This design was run with modified .lib files in place of the original ASAP7 PDK's. Gate delays, capacitances and power were changed (see the excerpt below), so these are not the results of the original ASAP7. The PDK's .lef, .gds and wire RC files are unchanged.

===== config.mk =====
export PLATFORM = asap7
export DESIGN_NAME = exception_sequencer
export DESIGN_NICKNAME = d
export VERILOG_FILES = /design/src/rtl/exception_sequencer_pkg.sv /design/src/rtl/exception_sequencer_irq_synchronizer.sv /design/src/rtl/exception_sequencer.sv
export SDC_FILE = /design/constraint.sdc
export NUM_CORES = 1
export LEC_CHECK = 0
export ABC_AREA = 1
export BC_NLDM_LIB_FILES = /design/modified/asap7sc7p5t_AO_RVT_FF_nldm_211120.lib /design/modified/asap7sc7p5t_INVBUF_RVT_FF_nldm_220122.lib /design/modified/asap7sc7p5t_OA_RVT_FF_nldm_211120.lib /design/modified/asap7sc7p5t_SIMPLE_RVT_FF_nldm_211120.lib /design/modified/asap7sc7p5t_SEQ_RVT_FF_nldm_220123.lib
export BUFFER_PORTS_ARGS = -buffer_cell BUFx2_ASAP7_75t_R
export CORE_AREA = 1 1 20 15.5
export CORNER = BC
export DETAILED_ROUTE_END_ITERATION = 6
export DIE_AREA = 0 0 21 16.5
export PLACE_DENSITY = 0.87
export SKIP_CTS_REPAIR_TIMING = 1
export SLEW_MARGIN = 0
export SYNTH_ARGS = -nofsm -noshare
export SYNTH_HDL_FRONTEND = slang
export SYNTH_SLANG_ARGS = --single-unit

===== constraint.sdc =====
# times in ps, capacitances in fF
create_clock -name clk -period 420 [get_ports clk]
set_clock_uncertainty 10 [all_clocks]
set_input_delay 42 -clock clk [delete_from_list [all_inputs] [get_ports clk]]
set_output_delay 42 -clock clk [all_outputs]
set_load 5 [all_outputs]

===== src/rtl/exception_sequencer_pkg.sv =====
// COP0 exception record type plus the sequencer's shared state enum,
// ExcCode constants and default vector parameters.

package cop0_info;

    // Status register bit positions used by the exception logic
    localparam int STATUS_IE     = 0;
    localparam int STATUS_EXL    = 1;
    localparam int STATUS_ERL    = 2;
    localparam int STATUS_IM_LSB = 8;
    localparam int STATUS_BEV    = 22;

    // Registered exception record handed to COP0
    typedef struct packed {
        logic        exception_happen;
        logic [4:0]  exc_code;
        logic [31:0] epc;
        logic        in_bd;
        logic [31:0] badvaddr;
        logic        load_addr;
    } cop0_exc_data_t;

endpackage

package exception_sequencer_pkg;

    typedef enum logic [1:0] {
        ST_IDLE     = 2'd0,
        ST_FLUSH    = 2'd1,
        ST_REDIRECT = 2'd2
    } seq_state_t;

    localparam logic [4:0] EXCCODE_INT  = 5'h00;
    localparam logic [4:0] EXCCODE_ADEL = 5'h04;
    localparam logic [4:0] EXCCODE_ADES = 5'h05;
    localparam logic [4:0] EXCCODE_SYS  = 5'h08;
    localparam logic [4:0] EXCCODE_BP   = 5'h09;
    localparam logic [4:0] EXCCODE_RI   = 5'h0A;
    localparam logic [4:0] EXCCODE_CU   = 5'h0B;
    localparam logic [4:0] EXCCODE_OV   = 5'h0C;
    localparam logic [4:0] EXCCODE_TR   = 5'h0D;

    localparam logic [31:0] BEV_BASE_DEFAULT    = 32'hBFC0_0200;
    localparam logic [31:0] OFF_GENERAL_DEFAULT = 32'h0000_0180;
    localparam logic [31:0] OFF_IRQ_DEFAULT     = 32'h0000_0200;

    // Vector address: plain 32-bit wrap-around add, carry discarded
    function automatic logic [31:0] vector_pc(input logic [31:0] base,
                                              input logic [31:0] offset);
        return base + offset;
    endfunction

endpackage


===== src/rtl/exception_sequencer_irq_synchronizer.sv =====
// Double-flop synchroniser for the raw interrupt lines, masked by Status.IM.

module irq_synchronizer #(
    parameter int N_IRQ = 8
) (
    input  logic             clk,
    input  logic             reset,
    input  logic [N_IRQ-1:0] irq,
    input  logic [N_IRQ-1:0] im,
    output logic [N_IRQ-1:0] irq_pending
);

    logic [N_IRQ-1:0] sync1;
    logic [N_IRQ-1:0] sync2;

    // Two-stage synchroniser chain, cleared by reset
    always_ff @(posedge clk) begin
        if (reset) begin
            sync1 <= '0;
            sync2 <= '0;
        end else begin
            sync1 <= irq;
            sync2 <= sync1;
        end
    end

    assign irq_pending = sync2 & im;

endmodule


===== src/rtl/exception_sequencer.sv =====
// Prioritises synchronous exceptions, interrupts and ERET, captures the
// winner into the COP0 record, flushes the pipeline for FLUSH_CYCLES and
// then offers the redirect PC to fetch.
//
// Redirect handshake: redirect_valid rises in REDIRECT and stays high with
// redirect_pc stable until a cycle where redirect_ready is also high; that
// edge completes the transfer and the sequencer returns to IDLE. There is no
// way to withdraw a redirect other than reset.

module exception_sequencer
    import cop0_info::*;
    import exception_sequencer_pkg::*;
#(
    parameter int          N_SRC        = 4,
    parameter int          N_IRQ        = 8,
    parameter int          FLUSH_CYCLES = 2,
    parameter logic [31:0] BEV_BASE     = BEV_BASE_DEFAULT,
    parameter logic [31:0] OFF_GENERAL  = OFF_GENERAL_DEFAULT,
    parameter logic [31:0] OFF_IRQ      = OFF_IRQ_DEFAULT
) (
    input  logic                        clk,
    input  logic                        reset,
    input  logic [N_SRC-1:0]            src_valid,
    input  logic [N_SRC-1:0][4:0]       src_code,
    input  logic [N_SRC-1:0][31:0]      src_epc,
    input  logic [N_SRC-1:0]            src_in_bd,
    input  logic [N_SRC-1:0][31:0]      src_badvaddr,
    input  logic [N_SRC-1:0]            src_load_addr,
    input  logic [N_IRQ-1:0]            irq,
    input  logic [31:0]                 irq_epc,
    input  logic                        irq_in_bd,
    input  logic [31:0]                 status,
    input  logic                        cause_iv,
    input  logic [31:0]                 ebase,
    input  logic                        eret,
    input  logic [31:0]                 eret_target,
    input  logic                        redirect_ready,
    output cop0_info::cop0_exc_data_t   exc_data,
    output logic                        flush,
    output logic                        redirect_valid,
    output logic [31:0]                 redirect_pc,
    output logic                        busy,
    output logic [N_IRQ-1:0]            irq_pending,
    output seq_state_t                  state_dbg
);

    localparam int              CNT_W    = $clog2(FLUSH_CYCLES + 1);
    localparam int              SRC_W    = (N_SRC > 1) ? $clog2(N_SRC) : 1;
    localparam logic [CNT_W-1:0] CNT_LOAD = CNT_W'(FLUSH_CYCLES - 1);

    seq_state_t       state;
    seq_state_t       state_next;
    logic [CNT_W-1:0] cnt;
    logic [CNT_W-1:0] cnt_next;
    logic             accept;

    logic             src_hit;
    logic [SRC_W-1:0] win_idx;
    logic             irq_take;
    logic             take_exc;
    logic             take_irq;
    logic             take_eret;
    logic [31:0]      vec_base;
    logic [31:0]      vec_off;
    logic [31:0]      vec_pc;
    cop0_exc_data_t   cap;
    logic             unused_status;

    irq_synchronizer #(
        .N_IRQ(N_IRQ)
    ) u_irq_sync (
        .clk        (clk),
        .reset      (reset),
        .irq        (irq),
        .im         (status[STATUS_IM_LSB +: N_IRQ]),
        .irq_pending(irq_pending)
    );

    // Only a handful of Status bits matter here; fold the rest away
    assign unused_status = ^status;

    // Lowest-index valid source wins (scan from the top so index 0 lands last)
    always_comb begin
        src_hit = 1'b0;
        win_idx = '0;
        for (int i = N_SRC - 1; i >= 0; i--) begin
            if (src_valid[i]) begin
                src_hit = 1'b1;
                win_idx = SRC_W'(i);
            end
        end
    end

    // Event priority: source exception, then ERET, then interrupt.
    // An ERET beats a concurrent interrupt, leaving the interrupt pending.
    assign irq_take  = (|irq_pending) & status[STATUS_IE]
                     & ~status[STATUS_EXL] & ~status[STATUS_ERL];
    assign take_exc  = src_hit;
    assign take_eret = ~src_hit & eret;
    assign take_irq  = ~src_hit & ~eret & irq_take;

    // Vector target and exception record for the current winner
    always_comb begin
        vec_base = status[STATUS_BEV] ? BEV_BASE : ebase;
        vec_off  = (take_irq && cause_iv) ? OFF_IRQ : OFF_GENERAL;
        vec_pc   = vector_pc(vec_base, vec_off);
        cap      = '0;
        cap.exception_happen = 1'b1;
        if (take_exc) begin
            cap.exc_code  = src_code[win_idx];
            cap.epc       = src_epc[win_idx];
            cap.in_bd     = src_in_bd[win_idx];
            cap.badvaddr  = src_badvaddr[win_idx];
            cap.load_addr = src_load_addr[win_idx];
        end else begin
            // Interrupts never update BadVAddr, so its value is left zero
            cap.exc_code  = EXCCODE_INT;
            cap.epc       = irq_epc;
            cap.in_bd     = irq_in_bd;
        end
    end

    // Sequencer state and flush counter register
    always_ff @(posedge clk) begin
        if (reset) begin
            state <= ST_IDLE;
            cnt   <= '0;
        end else begin
            state <= state_next;
            cnt   <= cnt_next;
        end
    end

    // Next-state logic: accept in IDLE, count down the flush, hold redirect
    always_comb begin
        state_next = state;
        cnt_next   = cnt;
        accept     = 1'b0;
        case (state)
            ST_IDLE: begin
                if (take_exc || take_irq || take_eret) begin
                    accept     = 1'b1;
                    state_next = ST_FLUSH;
                    cnt_next   = CNT_LOAD;
                end
            end
            ST_FLUSH: begin
                if (cnt == '0) begin
                    state_next = ST_REDIRECT;
                end else begin
                    cnt_next = cnt - 1'b1;
                end
            end
            ST_REDIRECT: begin
                if (redirect_ready) begin
                    state_next = ST_IDLE;
                end
            end
            default: begin
                state_next = ST_IDLE;
                cnt_next   = '0;
            end
        endcase
    end

    // Registered outputs, decoded from the next state so they align with it
    always_ff @(posedge clk) begin
        if (reset) begin
            exc_data       <= '0;
            flush          <= 1'b0;
            redirect_valid <= 1'b0;
            redirect_pc    <= '0;
            busy           <= 1'b0;
        end else begin
            flush          <= (state_next != ST_IDLE);
            busy           <= (state_next != ST_IDLE);
            redirect_valid <= (state_next == ST_REDIRECT);
            exc_data.exception_happen <= 1'b0;
            if (accept) begin
                if (take_eret) begin
                    redirect_pc <= eret_target;
                end else begin
                    redirect_pc <= vec_pc;
                    exc_data    <= cap;
                end
            end
        end
    end

    assign state_dbg = state;

endmodule

===== asap7_excerpts/config.mk =====
# Excerpt of asap7/config.mk
# A value set with ?= is a default, which the design's own settings replace.
export DONT_USE_CELLS          = *x1p*_ASAP7* *xp*_ASAP7*
export DONT_USE_CELLS          += SDF* ICG*
export IO_PLACER_H             ?= M4
export IO_PLACER_V             ?= M5
export PLACE_DENSITY ?= 0.60
export MIN_ROUTING_LAYER       ?= M2
export MIN_CLK_ROUTING_LAYER   ?= M4
export MAX_ROUTING_LAYER       ?= M7

===== asap7_excerpts/tech.lef =====
# Excerpt of asap7/lef/asap7_tech_1x_201209.lef
LAYER M1
  TYPE ROUTING ;
  DIRECTION VERTICAL ;
  PITCH 0.036 ;
  WIDTH 0.018 ;
END M1
LAYER M2
  TYPE ROUTING ;
  DIRECTION HORIZONTAL ;
  WIDTH 0.018 ;
  PITCH 0.045 0.036 ;
END M2
LAYER M3
  TYPE ROUTING ;
  DIRECTION VERTICAL ;
  PITCH 0.036 ;
  WIDTH 0.018 ;
END M3
LAYER M4
  TYPE ROUTING ;
  DIRECTION HORIZONTAL ;
  PITCH 0.048 ;
  WIDTH 0.024 ;
END M4
LAYER M5
  TYPE ROUTING ;
  DIRECTION VERTICAL ;
  PITCH 0.048 ;
  WIDTH 0.024 ;
END M5
LAYER M6
  TYPE ROUTING ;
  DIRECTION HORIZONTAL ;
  PITCH 0.064 ;
  WIDTH 0.032 ;
END M6
LAYER M7
  TYPE ROUTING ;
  DIRECTION VERTICAL ;
  PITCH 0.064 ;
  WIDTH 0.032 ;
  TYPE ROUTING ;
  DIRECTION VERTICAL ;
END M7
# Excerpt of asap7/lef/asap7sc7p5t_28_R_1x_220121a.lef
SITE asap7sc7p5t
  CLASS CORE ;
  SIZE 0.054 BY 0.270 ;
END asap7sc7p5t

===== asap7_excerpts/setRC.tcl =====
# Excerpt of asap7/setRC.tcl
# Resistance in kohm and capacitance in fF, per um of wire. Final timing uses extracted values instead.
set_layer_rc -layer M2 -resistance 4.62311E-02 -capacitance 1.84542E-01
set_layer_rc -layer M3 -resistance 3.63251E-02 -capacitance 1.53955E-01
set_layer_rc -layer M4 -resistance 2.03083E-02 -capacitance 1.89434E-01
set_layer_rc -layer M5 -resistance 1.93005E-02 -capacitance 1.71593E-01
set_layer_rc -layer M6 -resistance 1.18619E-02 -capacitance 1.76146E-01
set_layer_rc -layer M7 -resistance 1.25311E-02 -capacitance 1.47030E-01
set_wire_rc -signal -resistance 3.23151E-02 -capacitance 1.73323E-01
set_wire_rc -clock -resistance 5.13971E-02 -capacitance 1.44549E-01

===== asap7_excerpts/modified/cells.lib =====
/* modified .lib (not the original values) */
/* An excerpt, not the whole library; the values are the modified ones that the flow read. It holds,
   for a selection of cell families, the type with the most instances after synthesis (run 1). Some
   cells of the worst setup path after layout (run 1) are included. Some of that path's arcs have
   their delay table, with only the index points near the path's slews and loads. The other tables
   are samples, cut to their first index points. All files have the units and conditions of the
   first. Other cells, attributes and tables are omitted. */
/* /design/modified/asap7sc7p5t_AO_RVT_FF_nldm_211120.lib (modified) */
library (asap7sc7p5t_AO_RVT_FF_nldm_211120) {
  delay_model : table_lookup;
  capacitive_load_unit (1,ff);
  leakage_power_unit : "1pW";
  time_unit : "1ps";
  voltage_unit : "1V";
  nom_voltage : 0.77;
  lu_table_template (delay_template_7x7_x1) {
    variable_1 : input_net_transition;
    variable_2 : total_output_net_capacitance;
  }
  power_lut_template (power_template_7x7_x1) {
    variable_1 : input_transition_time;
    variable_2 : total_output_net_capacitance;
  }
  cell (AO21x1_ASAP7_75t_R) {
    area : 0.08748;
    leakage_power () {
      value : 156.649;
    }
    pin (Y) {
      direction : output;
      function : "(A1 * A2) + (B)";
      max_capacitance : 46.08;
      timing () {
        related_pin : "A1";
        timing_sense : positive_unate;
        timing_type : combinational;
        cell_fall (delay_template_7x7_x1) {
          index_1 ("10, 20, 40, 80");
          index_2 ("2.88, 5.76, 11.52");
          values ( \
            "25.1954, 33.2328, 48.7876", \
            "28.5609, 36.6047, 52.1712", \
            "33.6264, 41.7997, 57.4195", \
            "40.7195, 49.0272, 64.6541" \
          );
        }
      }
      internal_power () {
        related_pin : "B";
        when : "(!A1 * !A2)";
        rise_power (power_template_7x7_x1) {
          index_1 ("5, 10, 20");
          index_2 ("0.72, 1.44");
          values ( \
            "0.124563, 0.130423", \
            "0.118582, 0.123404", \
            "0.11508, 0.119451" \
          );
        }
      }
    }
    pin (A1) {
      direction : input;
      capacitance : 0.626208;
    }
    pin (A2) {
      direction : input;
      capacitance : 0.640515;
    }
    pin (B) {
      direction : input;
      capacitance : 0.640808;
    }
  }
}
/* /design/modified/asap7sc7p5t_INVBUF_RVT_FF_nldm_220122.lib (modified) */
library (asap7sc7p5t_INVBUF_RVT_FF_nldm_211120) {
  lu_table_template (delay_template_7x7_x1) {
    variable_1 : input_net_transition;
    variable_2 : total_output_net_capacitance;
  }
  cell (BUFx2_ASAP7_75t_R) {
    area : 0.0729;
    leakage_power () {
      value : 106.984;
    }
    pin (Y) {
      direction : output;
      function : "A";
      max_capacitance : 92.16;
    }
    pin (A) {
      direction : input;
      capacitance : 0.461634;
    }
  }
  cell (BUFx6f_ASAP7_75t_R) {
    area : 0.1458;
    pin (Y) {
      direction : output;
      function : "A";
      max_capacitance : 184.32;
      timing () {
        related_pin : "A";
        timing_sense : positive_unate;
        timing_type : combinational;
        cell_fall (delay_template_7x7_x1) {
          index_1 ("5, 10, 20");
          index_2 ("46.08, 92.16, 184.32");
          values ( \
            "31.6475, 50.7874, 88.9727", \
            "33.4331, 52.5734, 90.7549", \
            "36.6584, 55.8009, 93.9905" \
          );
        }
      }
    }
    pin (A) {
      direction : input;
      capacitance : 1.06653;
    }
  }
  cell (INVx1_ASAP7_75t_R) {
    area : 0.04374;
    leakage_power () {
      value : 44.0319;
    }
    pin (Y) {
      direction : output;
      function : "!A";
      max_capacitance : 46.08;
      timing () {
        related_pin : "A";
        timing_sense : negative_unate;
        timing_type : combinational;
        cell_rise (delay_template_7x7_x1) {
          index_1 ("10, 20");
          index_2 ("1.44, 2.88");
          values ( \
            "14.6499, 21.0223", \
            "19.2962, 26.8441" \
          );
        }
      }
    }
    pin (A) {
      direction : input;
      capacitance : 0.772599;
    }
  }
}
/* /design/modified/asap7sc7p5t_OA_RVT_FF_nldm_211120.lib (modified) */
library (asap7sc7p5t_OA_RVT_FF_nldm_211120) {
  lu_table_template (delay_template_7x7_x1) {
    variable_1 : input_net_transition;
    variable_2 : total_output_net_capacitance;
  }
  power_lut_template (power_template_7x7_x1) {
    variable_1 : input_transition_time;
    variable_2 : total_output_net_capacitance;
  }
  cell (OA21x2_ASAP7_75t_R) {
    area : 0.10206;
    leakage_power () {
      value : 129.048;
    }
    pin (Y) {
      direction : output;
      function : "(A1 * B) + (A2 * B)";
      max_capacitance : 92.16;
      internal_power () {
        related_pin : "B";
        when : "(!A1 * A2)";
        rise_power (power_template_7x7_x1) {
          index_1 ("5, 10");
          index_2 ("1.44, 2.88, 5.76");
          values ( \
            "0.183513, 0.192006, 0.201469", \
            "0.178526, 0.186455, 0.196422" \
          );
        }
      }
    }
    pin (A1) {
      direction : input;
      capacitance : 0.618357;
    }
    pin (A2) {
      direction : input;
      capacitance : 0.64849;
    }
    pin (B) {
      direction : input;
      capacitance : 0.636321;
    }
  }
  cell (OAI21x1_ASAP7_75t_R) {
    area : 0.11664;
    pin (Y) {
      direction : output;
      function : "(!A1 * !A2) + (!B)";
      max_capacitance : 46.08;
      timing () {
        related_pin : "A2";
        timing_sense : negative_unate;
        timing_type : combinational;
        cell_fall (delay_template_7x7_x1) {
          index_1 ("10, 20");
          index_2 ("1.44, 2.88, 5.76");
          values ( \
            "9.83008, 13.1655, 19.7553", \
            "11.5758, 15.2374, 22.0694" \
          );
        }
      }
    }
    pin (A1) {
      direction : input;
      capacitance : 1.23921;
    }
    pin (A2) {
      direction : input;
      capacitance : 1.07892;
    }
    pin (B) {
      direction : input;
      capacitance : 1.37889;
    }
  }
}
/* /design/modified/asap7sc7p5t_SIMPLE_RVT_FF_nldm_211120.lib (modified) */
library (asap7sc7p5t_SIMPLE_RVT_FF_nldm_250407) {
  lu_table_template (delay_template_7x7) {
    variable_1 : input_net_transition;
    variable_2 : total_output_net_capacitance;
  }
  cell (AND3x1_ASAP7_75t_R) {
    area : 0.08748;
    cell_leakage_power : 75.4443;
    leakage_power () {
      value : 75.4443;
    }
    pin (Y) {
      direction : output;
      function : "(A * B * C)";
      max_capacitance : 46.08;
      timing () {
        related_pin : "A";
        timing_sense : positive_unate;
        timing_type : combinational;
        cell_rise (delay_template_7x7) {
          index_1 ("5, 10");
          index_2 ("0.72, 1.44, 2.88");
          values ( \
            "28.3809, 32.9935, 40.8698", \
            "30.6435, 35.2304, 43.0945" \
          );
        }
      }
    }
    pin (A) {
      direction : input;
      capacitance : 0.522658;
    }
    pin (B) {
      direction : input;
      capacitance : 0.489958;
    }
    pin (C) {
      direction : input;
      capacitance : 0.516334;
    }
  }
  cell (NAND2x1_ASAP7_75t_R) {
    area : 0.08748;
    cell_leakage_power : 149.697;
    leakage_power () {
      value : 149.697;
    }
    pin (Y) {
      direction : output;
      function : "(!A) + (!B)";
      max_capacitance : 46.08;
      timing () {
        related_pin : "A";
        timing_sense : negative_unate;
        timing_type : combinational;
        cell_rise (delay_template_7x7) {
          index_1 ("10, 20");
          index_2 ("0.72, 1.44");
          values ( \
            "9.6758, 11.7504", \
            "12.6631, 15.1316" \
          );
        }
      }
    }
    pin (A) {
      direction : input;
      capacitance : 1.00345;
    }
    pin (B) {
      direction : input;
      capacitance : 1.00491;
    }
  }
  cell (NOR2x1_ASAP7_75t_R) {
    area : 0.08748;
    cell_leakage_power : 76.6077;
    leakage_power () {
      value : 76.6077;
    }
    pin (Y) {
      direction : output;
      function : "(!A * !B)";
      max_capacitance : 46.08;
      timing () {
        related_pin : "A";
        timing_sense : negative_unate;
        timing_type : combinational;
        cell_rise (delay_template_7x7) {
          index_1 ("5, 10");
          index_2 ("0.72, 1.44");
          values ( \
            "12.6306, 16.1471", \
            "14.8993, 18.5281" \
          );
        }
      }
    }
    pin (A) {
      direction : input;
      capacitance : 0.980496;
    }
    pin (B) {
      direction : input;
      capacitance : 0.993771;
    }
  }
  cell (OR2x2_ASAP7_75t_R) {
    area : 0.08748;
    cell_leakage_power : 223.21;
    leakage_power () {
      value : 223.21;
    }
    pin (Y) {
      direction : output;
      function : "(A) + (B)";
      max_capacitance : 92.16;
      timing () {
        related_pin : "A";
        timing_sense : positive_unate;
        timing_type : combinational;
        cell_rise (delay_template_7x7) {
          index_1 ("5, 10");
          index_2 ("1.44, 2.88, 5.76");
          values ( \
            "21.1399, 24.6257, 30.7708", \
            "23.4497, 26.9265, 33.083" \
          );
        }
      }
    }
    pin (A) {
      direction : input;
      capacitance : 0.683202;
    }
    pin (B) {
      direction : input;
      capacitance : 0.68073;
    }
  }
  cell (XOR2x1_ASAP7_75t_R) {
    area : 0.17496;
    cell_leakage_power : 235.449;
    leakage_power () {
      value : 235.449;
    }
    pin (Y) {
      direction : output;
      function : "(A * !B) + (!A * B)";
      max_capacitance : 46.08;
      timing () {
        related_pin : "A";
        timing_sense : non_unate;
        timing_type : combinational;
        cell_rise (delay_template_7x7) {
          index_1 ("5, 10");
          index_2 ("0.72, 1.44, 2.88");
          values ( \
            "12.5583, 15.6063, 21.5044", \
            "14.3075, 17.3694, 23.3128" \
          );
        }
      }
    }
    pin (A) {
      direction : input;
      capacitance : 1.39437;
    }
    pin (B) {
      direction : input;
      capacitance : 1.39147;
    }
  }
}
/* /design/modified/asap7sc7p5t_SEQ_RVT_FF_nldm_220123.lib (modified) */
library (asap7sc7p5t_SEQ_RVT_FF_nldm_220123) {
  lu_table_template (delay_template_7x7) {
    variable_1 : input_net_transition;
    variable_2 : total_output_net_capacitance;
  }
  power_lut_template (passive_power_template_7x1) {
    variable_1 : input_transition_time;
  }
  cell (DFFHQNx1_ASAP7_75t_R) {
    area : 0.2916;
    leakage_power () {
      value : 213.991;
    }
    pin (QN) {
      direction : output;
      function : "IQN";
      max_capacitance : 46.08;
      timing () {
        related_pin : "CLK";
        timing_sense : non_unate;
        timing_type : rising_edge;
        cell_fall (delay_template_7x7) {
          index_1 ("10, 20");
          index_2 ("0.72, 1.44");
          values ( \
            "42.8574, 47.3927", \
            "46.3055, 50.842" \
          );
        }
      }
    }
    pin (CLK) {
      direction : input;
      capacitance : 0.584651;
      internal_power () {
        when : "(!D * !QN)";
        fall_power (passive_power_template_7x1) {
          index_1 ("5, 10, 20");
          values ( \
            "0.59125, 0.586477, 0.58223" \
          );
        }
      }
    }
    pin (D) {
      direction : input;
      capacitance : 0.695912;
    }
    ff (IQN,IQNN) {
      clocked_on : "CLK";
      next_state : "!D";
    }
  }
}

# results with the modified .lib
=== Cells and area after synthesis (run 1), for the excerpt's cell types ===
{| class="wikitable"
|+ Cells by type
! cell !! count !! area (µm²)
|-
| AO21x1 || 276 || 24.144
|-
| INVx1 || 176 || 7.698
|-
| OA21x2 || 157 || 16.023
|-
| NAND2x1 || 157 || 13.734
|-
| DFFHQNx1 || 125 || 36.450
|-
| BUFx2 || 100 || 7.290
|-
| OR2x2 || 43 || 3.762
|-
| AND3x1 || 40 || 3.499
|-
| OAI21x1 || 27 || 3.149
|-
| NOR2x1 || 26 || 2.274
|-
| XOR2x1 || 3 || 0.525
|-
| types not in the excerpt (24) || 162 || 20.062
|-
| total || 1292 || 138.612
|}

=== Cell delays on the worst setup path of the routed design (run 1) ===
Loads are pin plus wire capacitance. Wire resistance can move a delay away from a plain table lookup.

* Path type: register to register
* Clock arrival at the launching flip-flop: 61.1 ps

{| class="wikitable"
|+ Arcs
! cell !! timing arc !! edges !! wire delay to the input (ps) !! slew at the input (ps) !! fanout !! load (fF) !! arc delay (ps) !! arrival at the output (ps)
|-
| DFFHQNx1 || CLK to QN || rise to fall || 0.0 || 12.4 || 1 || 1.13 || 46.2 || 107.3
|-
| INVx1 || A to Y || fall to rise || 0.1 || 19.4 || 2 || 2.58 || 24.8 || 132.3
|-
| AOI22x1 || B1 to Y || rise to fall || 0.3 || 33.2 || 1 || 1.25 || 14.5 || 147.0
|-
| NAND2x1 || A to Y || fall to rise || 0.1 || 19.2 || 1 || 1.27 || 14.3 || 161.4
|-
| OAI21x1 || A2 to Y || rise to fall || 0.1 || 15.5 || 2 || 1.91 || 11.9 || 173.4
|-
| AO21x1 || A1 to Y || fall to fall || 0.1 || 21.7 || 3 || 4.78 || 34.0 || 207.5
|-
| INVx2 || A to Y || fall to rise || 0.6 || 32.5 || 2 || 2.83 || 22.4 || 230.6
|-
| NAND2x2 || B to Y || rise to fall || 0.1 || 27.1 || 2 || 2.67 || 10.8 || 241.4
|-
| BUFx6f || A to Y || fall to fall || 0.2 || 14.0 || 71 || 72.17 || 22.8 || 264.4
|-
| NAND2x1 || B to Y || fall to rise || 61.9 || 197.2 || 1 || 1.38 || 35.8 || 362.1
|-
| AOI21x1 || A1 to Y || rise to fall || 0.1 || 39.9 || 1 || 1.00 || 15.1 || 377.4
|}

* Data arrival time: 377.5 ps
* Required time: 462.6 ps
* Setup slack: 85.2 ps

# results with the modified .lib
==> results of run 1 <==
-- report_power, final --
group	leakage [nW]	internal [mW]	switching, mW
Combinational	134	0.374	0.490
Clock	5.50	0.251	0.208
Sequential	28.5	0.459	0.0253
-- worst max-delay path, cell delays in order (launching register included) --
cell and delay (ps):
DFFHQNx1_ASAP7_75t_R 46, INVx1_ASAP7_75t_R 25, AOI22x1_ASAP7_75t_R 14, NAND2x1_ASAP7_75t_R 14
OAI21x1_ASAP7_75t_R 12, AO21x1_ASAP7_75t_R 34, INVx2_ASAP7_75t_R 22, NAND2x2_ASAP7_75t_R 11
BUFx6f_ASAP7_75t_R 23, NAND2x1_ASAP7_75t_R 36, AOI21x1_ASAP7_75t_R 15
-- Yosys cell counts --
library cell	n
AND2x2_ASAP7_75t_R	6
AND2x4_ASAP7_75t_R	1
AND3x1_ASAP7_75t_R	40
AND3x4_ASAP7_75t_R	1
AND4x2_ASAP7_75t_R	1
AO21x1_ASAP7_75t_R	276
AO221x1_ASAP7_75t_R	1
AO32x1_ASAP7_75t_R	38
AOI211x1_ASAP7_75t_R	1
AOI21x1_ASAP7_75t_R	62
AOI22x1_ASAP7_75t_R	4
BUFx12f_ASAP7_75t_R	1
BUFx2_ASAP7_75t_R	100
BUFx3_ASAP7_75t_R	3
BUFx4_ASAP7_75t_R	1
DFFHQNx1_ASAP7_75t_R	125
INVx1_ASAP7_75t_R	176
INVx2_ASAP7_75t_R	6
INVx3_ASAP7_75t_R	2
INVx8_ASAP7_75t_R	1
NAND2x1_ASAP7_75t_R	157
NAND2x2_ASAP7_75t_R	4
NAND3x1_ASAP7_75t_R	14
NAND3x2_ASAP7_75t_R	2
NOR2x1_ASAP7_75t_R	26
NOR2x2_ASAP7_75t_R	3
NOR3x2_ASAP7_75t_R	1
OA211x2_ASAP7_75t_R	3
OA21x2_ASAP7_75t_R	157
OAI21x1_ASAP7_75t_R	27
OR2x2_ASAP7_75t_R	43
OR4x1_ASAP7_75t_R	4
XNOR2x1_ASAP7_75t_R	1
XNOR2x2_ASAP7_75t_R	1
XOR2x1_ASAP7_75t_R	3
-- metal layers --
metal,global-route usage,up-vias
M7,0,-
M6,0,0
M5,0.06276,2
M4,0.08627,362
M3,0.2806,1397
M2,0.3234,6878
M1,-,5359
-- logic make-up (layout without fill, tap and decap cells) --
family | Yosys count | after routing | synth area share
xor gates and xnor gates | 5 | 5 | 0.006206
DFF | 125 | 125 | 0.2630
AOI/OAI and AO/OA | 569 | 569 | 0.4057
and+or+nand+nor | 303 | 303 | 0.2078
buffers and inverters | 290 | 828 | 0.1173
-- registers in the layout, indices dropped and copies added (netlist names) --
| signal | count |
|---|---|
| busy | 1 |
| cnt | 2 |
| exc_data | 72 |
| redirect_pc | 32 |
| state_dbg | 2 |
| u_irq_sync.sync1 | 8 |
| u_irq_sync.sync2 | 8 |
-- worst max-delay path by stage --
stage                              startpoint                      endpoint  slack, ps  cells past startpoint
2_1_floorplan                      status[22]  redirect_pc[16]$_SDFFE_PP0P_        118                     10
5_1_grt        u_irq_sync.sync2[5]$_SDFF_PP0_      exc_data[1]$_SDFFE_PP0P_         74                     10
4_1_cts        u_irq_sync.sync2[1]$_SDFF_PP0_  redirect_pc[26]$_SDFFE_PP0P_         96                     11
6_report       u_irq_sync.sync2[5]$_SDFF_PP0_     exc_data[25]$_SDFFE_PP0P_         85                     10
3_5_place_dp                       status[22]  redirect_pc[28]$_SDFFE_PP0P_         49                     13
3_3_place_gp                       status[22]  redirect_pc[28]$_SDFFE_PP0P_         52                     13
-- area by class of cell --
class	instances	area [sq um]
multi-input cells	877	86.04
clock inverters	11	0.8165
inverters	185	8.471
clock buffers	21	4.068
well taps	106	3.091
repair buffers	611	45.13
flip-flops and latches	125	36.45
fillers	1453	87.17
-- stage by stage --
step	hold slack, ps	cell area (sq um)
6_report	1.802	184.1
5_1_grt	0.03770	184.1
2_1_floorplan	35.86	138.6
3_3_place_gp	38.79	174.4
4_1_cts	-16.18	179.3
3_5_place_dp	39.32	174.4
==> run summary, run 1 <==
Outcome
• run status: finished, final reports clean

Floorplanning
• Row Count: 53
• die width: 21 um
• chip height: 16.50 um
• Die ar.: 346.5 sq um
• Initial Util: 0.5110
• placeable core region: 271.2 sq um
• I/O pin count: 547

Synthesis
• Netlist cell types: 35
• Post-Synthesis Cell Area: 138.6 sq um
• share of the synthesized area in the top cell type: 0.2630
• yosys warns: 1
• cell type contributing the most total cell area after synthesis: DFFHQNx1_ASAP7_75t_R
• ranking of synthesized cells by area: DFFHQNx1_ASAP7_75t_R 26%, AO21x1_ASAP7_75t_R 17%, OA21x2_ASAP7_75t_R 12%
• synthesized netlist net count: 1,722
• number of instances in the synthesized netlist: 1,292
• number of register bits inferred by synthesis: 125
• portion of the post-synthesis area used by sequential elements: 0.2630
• mean post-synth cell area: 0.1073 sq um

Global routing
• Congestion Overflow GR: 0
• number of global-route vias before repair: 12,800
• global-route wire length before repair: 6.635 mm
• pin count of the biggest net entering global routing: 87
• global-route usage over all layers: 0.1524

Final layout
• count of nets after finishing: 2,247
• most used cells in the layout excluding fill and tap cells: 591 x BUFx2_ASAP7_75t_R, 275 x AO21x1_ASAP7_75t_R, 170 x INVx1_ASAP7_75t_R
• count of inserted antenna diode cells: 0
• area growth from synthesis to layout: 32.79%
• number of standard cells in the final layout excluding fillers: 1,936
• commonest non-fill, non-tap cell in the layout: BUFx2_ASAP7_75t_R
• final core utilization: 0.6786
• share of layout cells above drive strength 1: 0.4831

Clocking
• clock slew seen by the registers of the worst setup and hold paths: 13 ps
• Clk Tree Root Cell: BUFx4_ASAP7_75t_R
• Max Buffers Root-to-Sink: 2
• CTS H-tree lvls: 4
• CTS Sinks: 125
• total CTS buffers: 17
• CTS tree: built
• worst skew pair latency: 61 ps

Hold path
• cell depth of the worst min-delay path: 3
• hold path startpoint: irq_epc[29]
• type of the most critical hold path: in -> reg
• capture endpoint of the worst hold path: exc_data[63]$_SDFFE_PP0P_

Place
• RD Place Congestion: 0.6066
• number of buffers inserted by port buffering: 526
• post-placement setup slack: 49.04 ps
• Placed Cells incl. Taps: 1,839
• post-detailed-placement half-perimeter wirelength: 3.519 mm

Setup path
• element type at the critical path start: flip-flop
• Critical R2R Launch: u_irq_sync.sync2[5]$_SDFF_PP0_
• number of cells on the worst reg-to-reg path: 10
• CP Data Required Time: 463 ps
• Crit Path Category: reg -> reg
• worst reg-to-reg setup slack: 85 ps
• critical path capture point type: flip-flop
• Worst R2R End: exc_data[25]$_SDFFE_PP0P_
• data arrival time of the worst path: 377 ps
• maximum fanout along the worst path: 71

Timing
• Pins Over Slew Limit: 0
• Total Neg Setup Slack: 0 ps
• crit share post-route: 0.7972
• Hold Fails Final Rpt: 0
• Fmax: 2987 MHz
• setup slack of the critical path after layout: 85.18 ps
• tightest slew margin relative to the limit: 0.2200
• post-layout min period: 334.8 ps
• setup violation total in the final timing report: 0
• pin slew with the least headroom to its limit: 249.6 ps
• unrepaired setup endpoints after global routing: false

Detailed routing
• Iter 0 DRT Violations: 288
• length of routed M3 wiring: 1.992 mm
• top metal layer carrying routed signals: M6
• wire length on M4: 848 um
• number of optimization iterations in the first detailed-route pass: 4
• average wire per standard cell: 2.369 um
• via count: 14,000
• Detail Route Antenna Nets: 0
• Post-Route WL: 4.586 mm
• DRC viols: 0
• post-detailed-route via-to-cell ratio: 7.230
• M2 Routed Length: 1.385 mm

Power
• total power: 1.807 mW
• leakage power: 168.1 nW
• power per cell area: 9818 nW/um^2
• worst vdd rail ir drop: 3255 uV

Run
• number of max-cap violations: 0

Power figures use the tool's default switching activity.
==> run 2, diff against run 1 <==
Settings changed: CORE_AREA 1 1 20 15.5 to 1 1 20.6 15.9, DIE_AREA 0 0 21 16.5 to 0 0 21.6 16.9, PLACE_DENSITY 0.87 to 0.83.
Clock period 420 ps to 330 ps, I/O delays scaled along.
# results with the modified .lib
==> run 2 against run 1 <==
  * Worst hold slack gained 0.70 ps
  * Clock-buffer cell count is the same
  * Critical path depth is the same
  * Global-route usage shrank 0.48 points
  * Combinational power grew 30%
  * First-iteration DRC count grew 3.1%
  * Sequential power grew 27%
  * Power grew 28%
  * Register-to-register slack lost 71 ps
==> run summary, run 2 (same netlist as run 1, synthesis figures left out) <==
Outcome
• run status: finished, final reports clean

Final layout
• area occupied by registers: 36.45 sq um, unchanged
• final core utilization: 0.6596, -0.01904
• share of layout cells above drive strength 1: 0.4947, +0.01160
• largest registers: exc_data x72, redirect_pc x32
• commonest non-fill, non-tap cell in the layout: BUFx2_ASAP7_75t_R
• number of standard cells in the final layout excluding fillers: 1,980, +2.3%
• flip-flop count of the largest register, all copies and words added: 72, unchanged
• area growth from synthesis to layout: 35.62%
• count of nets after finishing: 2,289, +1.9%
• count of inserted antenna diode cells: 0, unchanged
• filler cell count in the final layout: 1,504, +3.5%
• register containing the most flip-flops in the final layout: exc_data
• most used cells in the layout excluding fill and tap cells: 618 x BUFx2_ASAP7_75t_R, 275 x AO21x1_ASAP7_75t_R, 170 x INVx1_ASAP7_75t_R
• area used by multi-input combinational logic: 86.04 sq um, unchanged
• final non-filler cell area: 188.0 sq um, +2.1%

Setup path
• maximum fanout along the worst path: 56, -21%
• data arrival time of the worst path: 362 ps, -16 ps
• Max stage delay cell, worst path: DFFHQNx1_ASAP7_75t_R
• Crit Path Category: reg -> reg
• critical path capture point type: flip-flop
• longest individual stage delay on the worst path: 46 ps, about the same
• CP Data Required Time: 376 ps, -87 ps
• CP most frequent cell: AO21x1_ASAP7_75t_R
• element type at the critical path start: flip-flop
• sequence of cells on the critical path: INVx1 -> AOI22x1 -> NAND2x1 -> OAI21x1 -> AO21x1 -> INVx2 -> NAND2x2 -> BUFx6f -> AO21x1 -> OA21x2

Hold path
• type of the most critical hold path: in -> reg

Detailed routing
• number of optimization iterations in the first detailed-route pass: 5, +1
• average wire per standard cell: 2.386 um, +0.72%
• Detail Route Antenna Nets: 0, unchanged
• via count: 14,450, +3.3%
• Iter 0 DRT Violations: 297, +3.1%
• DRC viols: 0, unchanged
• post-detailed-route via-to-cell ratio: 7.299, +0.96%
• Post-Route WL: 4.724 mm, +3.0%

Clocking
• worst skew pair latency: 61 ps, about the same
• CTS Sinks: 125, unchanged
• CTS tree: built
• CTS H-tree lvls: 4, unchanged
• clock slew seen by the registers of the worst setup and hold paths: 12 ps, about the same
• total CTS buffers: 17, unchanged
• Clk Tree Root Cell: BUFx4_ASAP7_75t_R
• Max Buffers Root-to-Sink: 2, unchanged

Timing
• Worst Hold Slack: 2.500 ps, +0.6978 ps
• post-layout min period: 315.7 ps, -19.14 ps
• crit share post-route: 0.9566, +0.1594
• Pins Over Slew Limit: 0, unchanged
• tightest slew margin relative to the limit: 0.2732, +0.05323
• unrepaired setup endpoints after global routing: false
• Hold Fails Final Rpt: 0, unchanged
• pin slew with the least headroom to its limit: 232.6 ps, -17.03 ps
• setup slack of the critical path after layout: 14.31 ps, -70.86 ps
• setup violation total in the final timing report: 0, unchanged
• Total Neg Setup Slack: 0 ps, unchanged
• Fmax: 3168 MHz, +6.1%

Place
• post-detailed-placement half-perimeter wirelength: 3.597 mm, +2.2%
• RD Place Congestion: 0.6300, +3.9%
• post-placement setup slack: 7.104 ps, -41.93 ps
• placed cell area: 176.4 sq um, +1.1%
• number of buffers inserted by port buffering: 526, unchanged
• Placed Cells incl. Taps: 1,856, +0.92%

Global routing
• pin count of the biggest net entering global routing: 77, -11%
• Congestion Overflow GR: 0, unchanged
• global-route usage over all layers: 0.1476, -0.004766
• global-route wire length before repair: 6.777 mm, +2.1%
• number of global-route vias before repair: 12,750, -0.40%

Power
• Switching Fraction: 0.4011, +0.0007765
• power spent charging and discharging nets: 0.9304 mW, +29%
• Internal: 1.389 mW, +28%
• clock network power share: 0.254, about the same
• Seq pwr share: 0.266, -0.002
• total power: 2.320 mW, +28%
• power per cell area: 12,340 nW/um^2, +26%
• share of power burned in combinational logic: 0.481, +0.003
• leakage power: 172.5 nW, +2.6%
• worst vdd rail ir drop: 4308 uV, +32%

Floorplanning
• die width: 21.60 um, +2.9%
• Row Count: 54, +1.9%
• placeable core region: 285.0 sq um, +5.1%
• I/O pin count: 547, unchanged
• chip height: 16.90 um, +2.4%
• Die ar.: 365.0 sq um, +5.4%
• Initial Util: 0.4863, -0.02471

Run
• number of max-cap violations: 0, unchanged

[run 2: cell count changes in the layout (fill, tap and decap cells not counted)]
cell | before | now
BUFx2_ASAP7_75t_R | 591 | 618
BUFx6f_ASAP7_75t_R | 5 | 15
BUFx3_ASAP7_75t_R | 15 | 20
INVx4_ASAP7_75t_R | 3 | 1
INVx3_ASAP7_75t_R | 8 | 9
INVx5_ASAP7_75t_R | 1 | 2
[run 2: per-layer routing]
| metal | track usage | part of all wire | vias up | wire, um |
|---|---|---|---|---|
| M1 | - | - | 5445 | - |
| M2 | 0.3163 | 0.31 | 7110 | 1445 |
| M3 | 0.2700 | 0.43 | 1510 | 2040 |
| M4 | 0.07500 | 0.18 | 382 | 853 |
| M5 | 0.06786 | 0.081 | 6 | 384 |
| M6 | 0 | 0 | 0 | 0 |
| M7 | 0 | 0 | - | 0 |
[run 2: worst paths after layout]
| kind | startpoint | endpoint | slack, ps | depth (start not counted) |
|---|---|---|---|---|
| min reg2reg | u_irq_sync.sync1[2]$_SDFF_PP0_ | u_irq_sync.sync2[2]$_SDFF_PP0_ | 39 | 1 |
| max | u_irq_sync.sync2[3]$_SDFF_PP0_ | exc_data[41]$_SDFFE_PP0P_ | 14 | 10 |
| min | redirect_ready | state_dbg[1]$_SDFF_PP0_ | 2 | 4 |
| max reg2reg | u_irq_sync.sync2[3]$_SDFF_PP0_ | exc_data[41]$_SDFFE_PP0P_ | 14 | 10 |
[run 2: power by group through the flow]
stage	combinational, mW	sequential (mW)	clock (mW)
final	1.12	0.616	0.588
after global routing	1.15	0.620	0.611
after CTS	1.08	0.617	0.591
after detailed placement	1.08	0.630	0
after global placement	1.07	0.630	0
after floorplan	0.806	0.628	0
[run 2: cell type report]
type | instances | area share
Clock buffer | 21 | 0.02164
Inverter | 185 | 0.04506
Timing Repair Buffer | 653 | 0.2606
Clock inverter | 11 | 0.004343
Multi-Input combinational cell | 877 | 0.4577
Sequential cell | 125 | 0.1939
Tap cell | 108 | 0.01675
[run 2: worst max-delay path, delay by kind of cell, from the launching register on]
family / cells / cell delay [ps]
AOI/OAI and AO/OA: 5 / 112
and+or+nand+nor: 2 / 27
DFF: 1 / 46
buffers and inverters: 3 / 79
==> run 3, diff against run 2 <==
Settings changed: RECOVER_POWER set to 50.
# results with the modified .lib
==> run 3 against run 2 <==
  * Worst hold slack gained 0.33 ps
  * Clock power barely moved
  * Fmax down 0.98%
  * Global-route usage stayed put
  * Sequential share of layout area about the same
  * Non-clock buffer count stayed put
  * Critical path depth is the same
  * Worst setup slack got worse by 3.1 ps
  * Core utilization barely moved
  * Flip-flop and latch count unchanged
  * Power is essentially flat
  * Final area about the same
==> run summary, run 3 (same netlist as run 1, synthesis figures left out) <==
Final layout
• most used cells in the layout excluding fill and tap cells: 619 x BUFx2_ASAP7_75t_R, 275 x AO21x1_ASAP7_75t_R, 171 x INVx1_ASAP7_75t_R
• area growth from synthesis to layout: 35.54%, about the same
• commonest non-fill, non-tap cell in the layout: BUFx2_ASAP7_75t_R
• count of nets after finishing: 2,289, unchanged
• share of layout cells above drive strength 1: 0.4941, -0.0005342
• flip-flop count of the largest register, all copies and words added: 72, unchanged
• final core utilization: 0.6592, about the same
• filler cell count in the final layout: 1,506, +0.13%
• register containing the most flip-flops in the final layout: exc_data
• largest registers: exc_data x72, redirect_pc x32
• count of inserted antenna diode cells: 0, unchanged
• number of standard cells in the final layout excluding fillers: 1,980, unchanged
• final non-filler cell area: 187.9 sq um, about the same

Place
• post-detailed-placement half-perimeter wirelength: 3.597 mm, unchanged
• placed cell area: 176.4 sq um, unchanged
• post-placement setup slack: 7.104 ps, unchanged
• number of buffers inserted by port buffering: 526, unchanged
• RD Place Congestion: 0.6300, unchanged
• Placed Cells incl. Taps: 1,856, unchanged

Floorplanning
• placeable core region: 285.0 sq um, unchanged
• chip height: 16.90 um, unchanged
• Die ar.: 365.0 sq um, unchanged
• die width: 21.60 um, unchanged
• Row Count: 54, unchanged
• Initial Util: 0.4863, unchanged
• I/O pin count: 547, unchanged

Timing
• post-layout min period: 318.8 ps, +3.133 ps
• tightest slew margin relative to the limit: 0.3263, +0.05310
• Total Neg Setup Slack: 0 ps, unchanged
• pin slew with the least headroom to its limit: 215.6 ps, -16.99 ps
• Pins Over Slew Limit: 0, unchanged
• unrepaired setup endpoints after global routing: false
• setup violation total in the final timing report: 0, unchanged
• setup slack of the critical path after layout: 11.18 ps, -3.133 ps
• crit share post-route: 0.9661, +0.009493
• Fmax: 3137 MHz, -0.98%
• Hold Fails Final Rpt: 0, unchanged
• Worst Hold Slack: 2.830 ps, +0.3305 ps

Global routing
• global-route usage over all layers: 0.1476, unchanged
• number of global-route vias before repair: 12,750, unchanged
• pin count of the biggest net entering global routing: 77, unchanged
• Congestion Overflow GR: 0, unchanged
• global-route wire length before repair: 6.777 mm, unchanged

Clocking
• clock slew seen by the registers of the worst setup and hold paths: 12 ps, about the same
• Max Buffers Root-to-Sink: 2, unchanged
• Clk Tree Root Cell: BUFx4_ASAP7_75t_R
• total CTS buffers: 17, unchanged
• CTS Sinks: 125, unchanged
• CTS tree: built
• CTS H-tree lvls: 4, unchanged
• worst skew pair latency: 60 ps, about the same

Setup path
• CP Data Required Time: 376 ps, about the same
• maximum fanout along the worst path: 56, unchanged
• Worst R2R End: exc_data[37]$_SDFFE_PP0P_
• worst reg-to-reg setup slack: 11 ps, -3 ps
• number of cells on the worst reg-to-reg path: 10, unchanged
• count of buffering cells on the critical path with inverters included: 3, unchanged
• kind of cell adding the most delay to the critical path: compound AO/OA/AOI/OAI gates
• critical path capture point type: flip-flop
• Critical R2R Launch: u_irq_sync.sync2[3]$_SDFF_PP0_
• Max stage delay cell, worst path: DFFHQNx1_ASAP7_75t_R
• sequence of cells on the critical path: INVx1 -> AOI22x1 -> NAND2x1 -> OAI21x1 -> AO21x1 -> INVx2 -> NAND2x2 -> BUFx6f -> AO21x1 -> OA21x2
• CP most frequent cell: AO21x1_ASAP7_75t_R
• data arrival time of the worst path: 364 ps, +3 ps
• element type at the critical path start: flip-flop
• longest individual stage delay on the worst path: 46 ps, about the same
• Crit Path Category: reg -> reg

Detailed routing
• length of routed M3 wiring: 2.039 mm, about the same
• DRC viols: 0, unchanged
• Post-Route WL: 4.723 mm, about the same
• via count: 14,380, -0.53%
• Iter 0 DRT Violations: 312, +5.1%
• post-detailed-route via-to-cell ratio: 7.261, -0.53%
• M2 Routed Length: 1.451 mm, +0.42%
• wire length on M4: 849 um, -0.47%
• number of optimization iterations in the first detailed-route pass: 4, -1
• average wire per standard cell: 2.385 um, about the same
• Detail Route Antenna Nets: 0, unchanged

Run
• number of max-cap violations: 0, unchanged

Hold path
• capture endpoint of the worst hold path: state_dbg[1]$_SDFF_PP0_
• hold path startpoint: redirect_ready
• type of the most critical hold path: in -> reg
• cell depth of the worst min-delay path: 4, unchanged

Outcome
• run status: finished, final reports clean

Power
• total power: 2.322 mW, about the same
• leakage power: 172.4 nW, about the same
• worst vdd rail ir drop: 4319 uV, +0.26%
• power per cell area: 12,360 nW/um^2, +0.14%

==> run 3: changes by cell type in the layout (fill, tap and decap cells not counted) <==
cell                previous run  this run
BUFx2_ASAP7_75t_R            618       619
BUFx6f_ASAP7_75t_R            15        14
INVx1_ASAP7_75t_R            170       171
INVx3_ASAP7_75t_R              9         8
==> run 3: worst max-delay path by stage <==
stage                              startpoint  slack [ps]                           end  depth (start not counted)
4_1_cts        u_irq_sync.sync2[1]$_SDFF_PP0_          17  redirect_pc[26]$_SDFFE_PP0P_                         11
3_3_place_gp                       status[22]          10  redirect_pc[16]$_SDFFE_PP0P_                         10
2_1_floorplan  u_irq_sync.sync2[1]$_SDFF_PP0_          32  redirect_pc[16]$_SDFFE_PP0P_                         10
5_1_grt        u_irq_sync.sync2[3]$_SDFF_PP0_           5     exc_data[39]$_SDFFE_PP0P_                         10
6_report       u_irq_sync.sync2[3]$_SDFF_PP0_          11     exc_data[37]$_SDFFE_PP0P_                         10
3_5_place_dp                       status[22]           7  redirect_pc[28]$_SDFFE_PP0P_                         12
==> run 3: layer usage <==
| metal | up-vias | global-route usage |
|---|---|---|
| M2 | 7098 | 0.3163 |
| M6 | 0 | 0 |
| M7 | - | 0 |
| M3 | 1451 | 0.2700 |
| M4 | 380 | 0.07500 |
| M5 | 2 | 0.06786 |
| M1 | 5445 | - |
==> run 3: where the power goes <==
group	internal (mW)	total [mW]	switching [mW]
Combinational	0.487	1.12	0.629
Clock	0.319	0.589	0.270
Sequential	0.584	0.616	0.0321
==> run 3: worst reg2reg max path: cells and delay by family (launching register included) <==
family	cells	stage delay (ps)
flops	1	46
compound gates	5	149
buf+inv	3	80
simple gates	2	30
==> run 3: area by class of cell <==
cell class	instances	area (sq um)	share of cell area
flip-flops and latches	125	36.45	0.1940
well taps	108	3.149	0.01676
clock inverters	11	0.8165	0.004346
inverters	185	8.442	0.04493
clock buffers	21	4.068	0.02165
repair buffers	653	48.92	0.2604
multi-input cells	877	86.04	0.4579
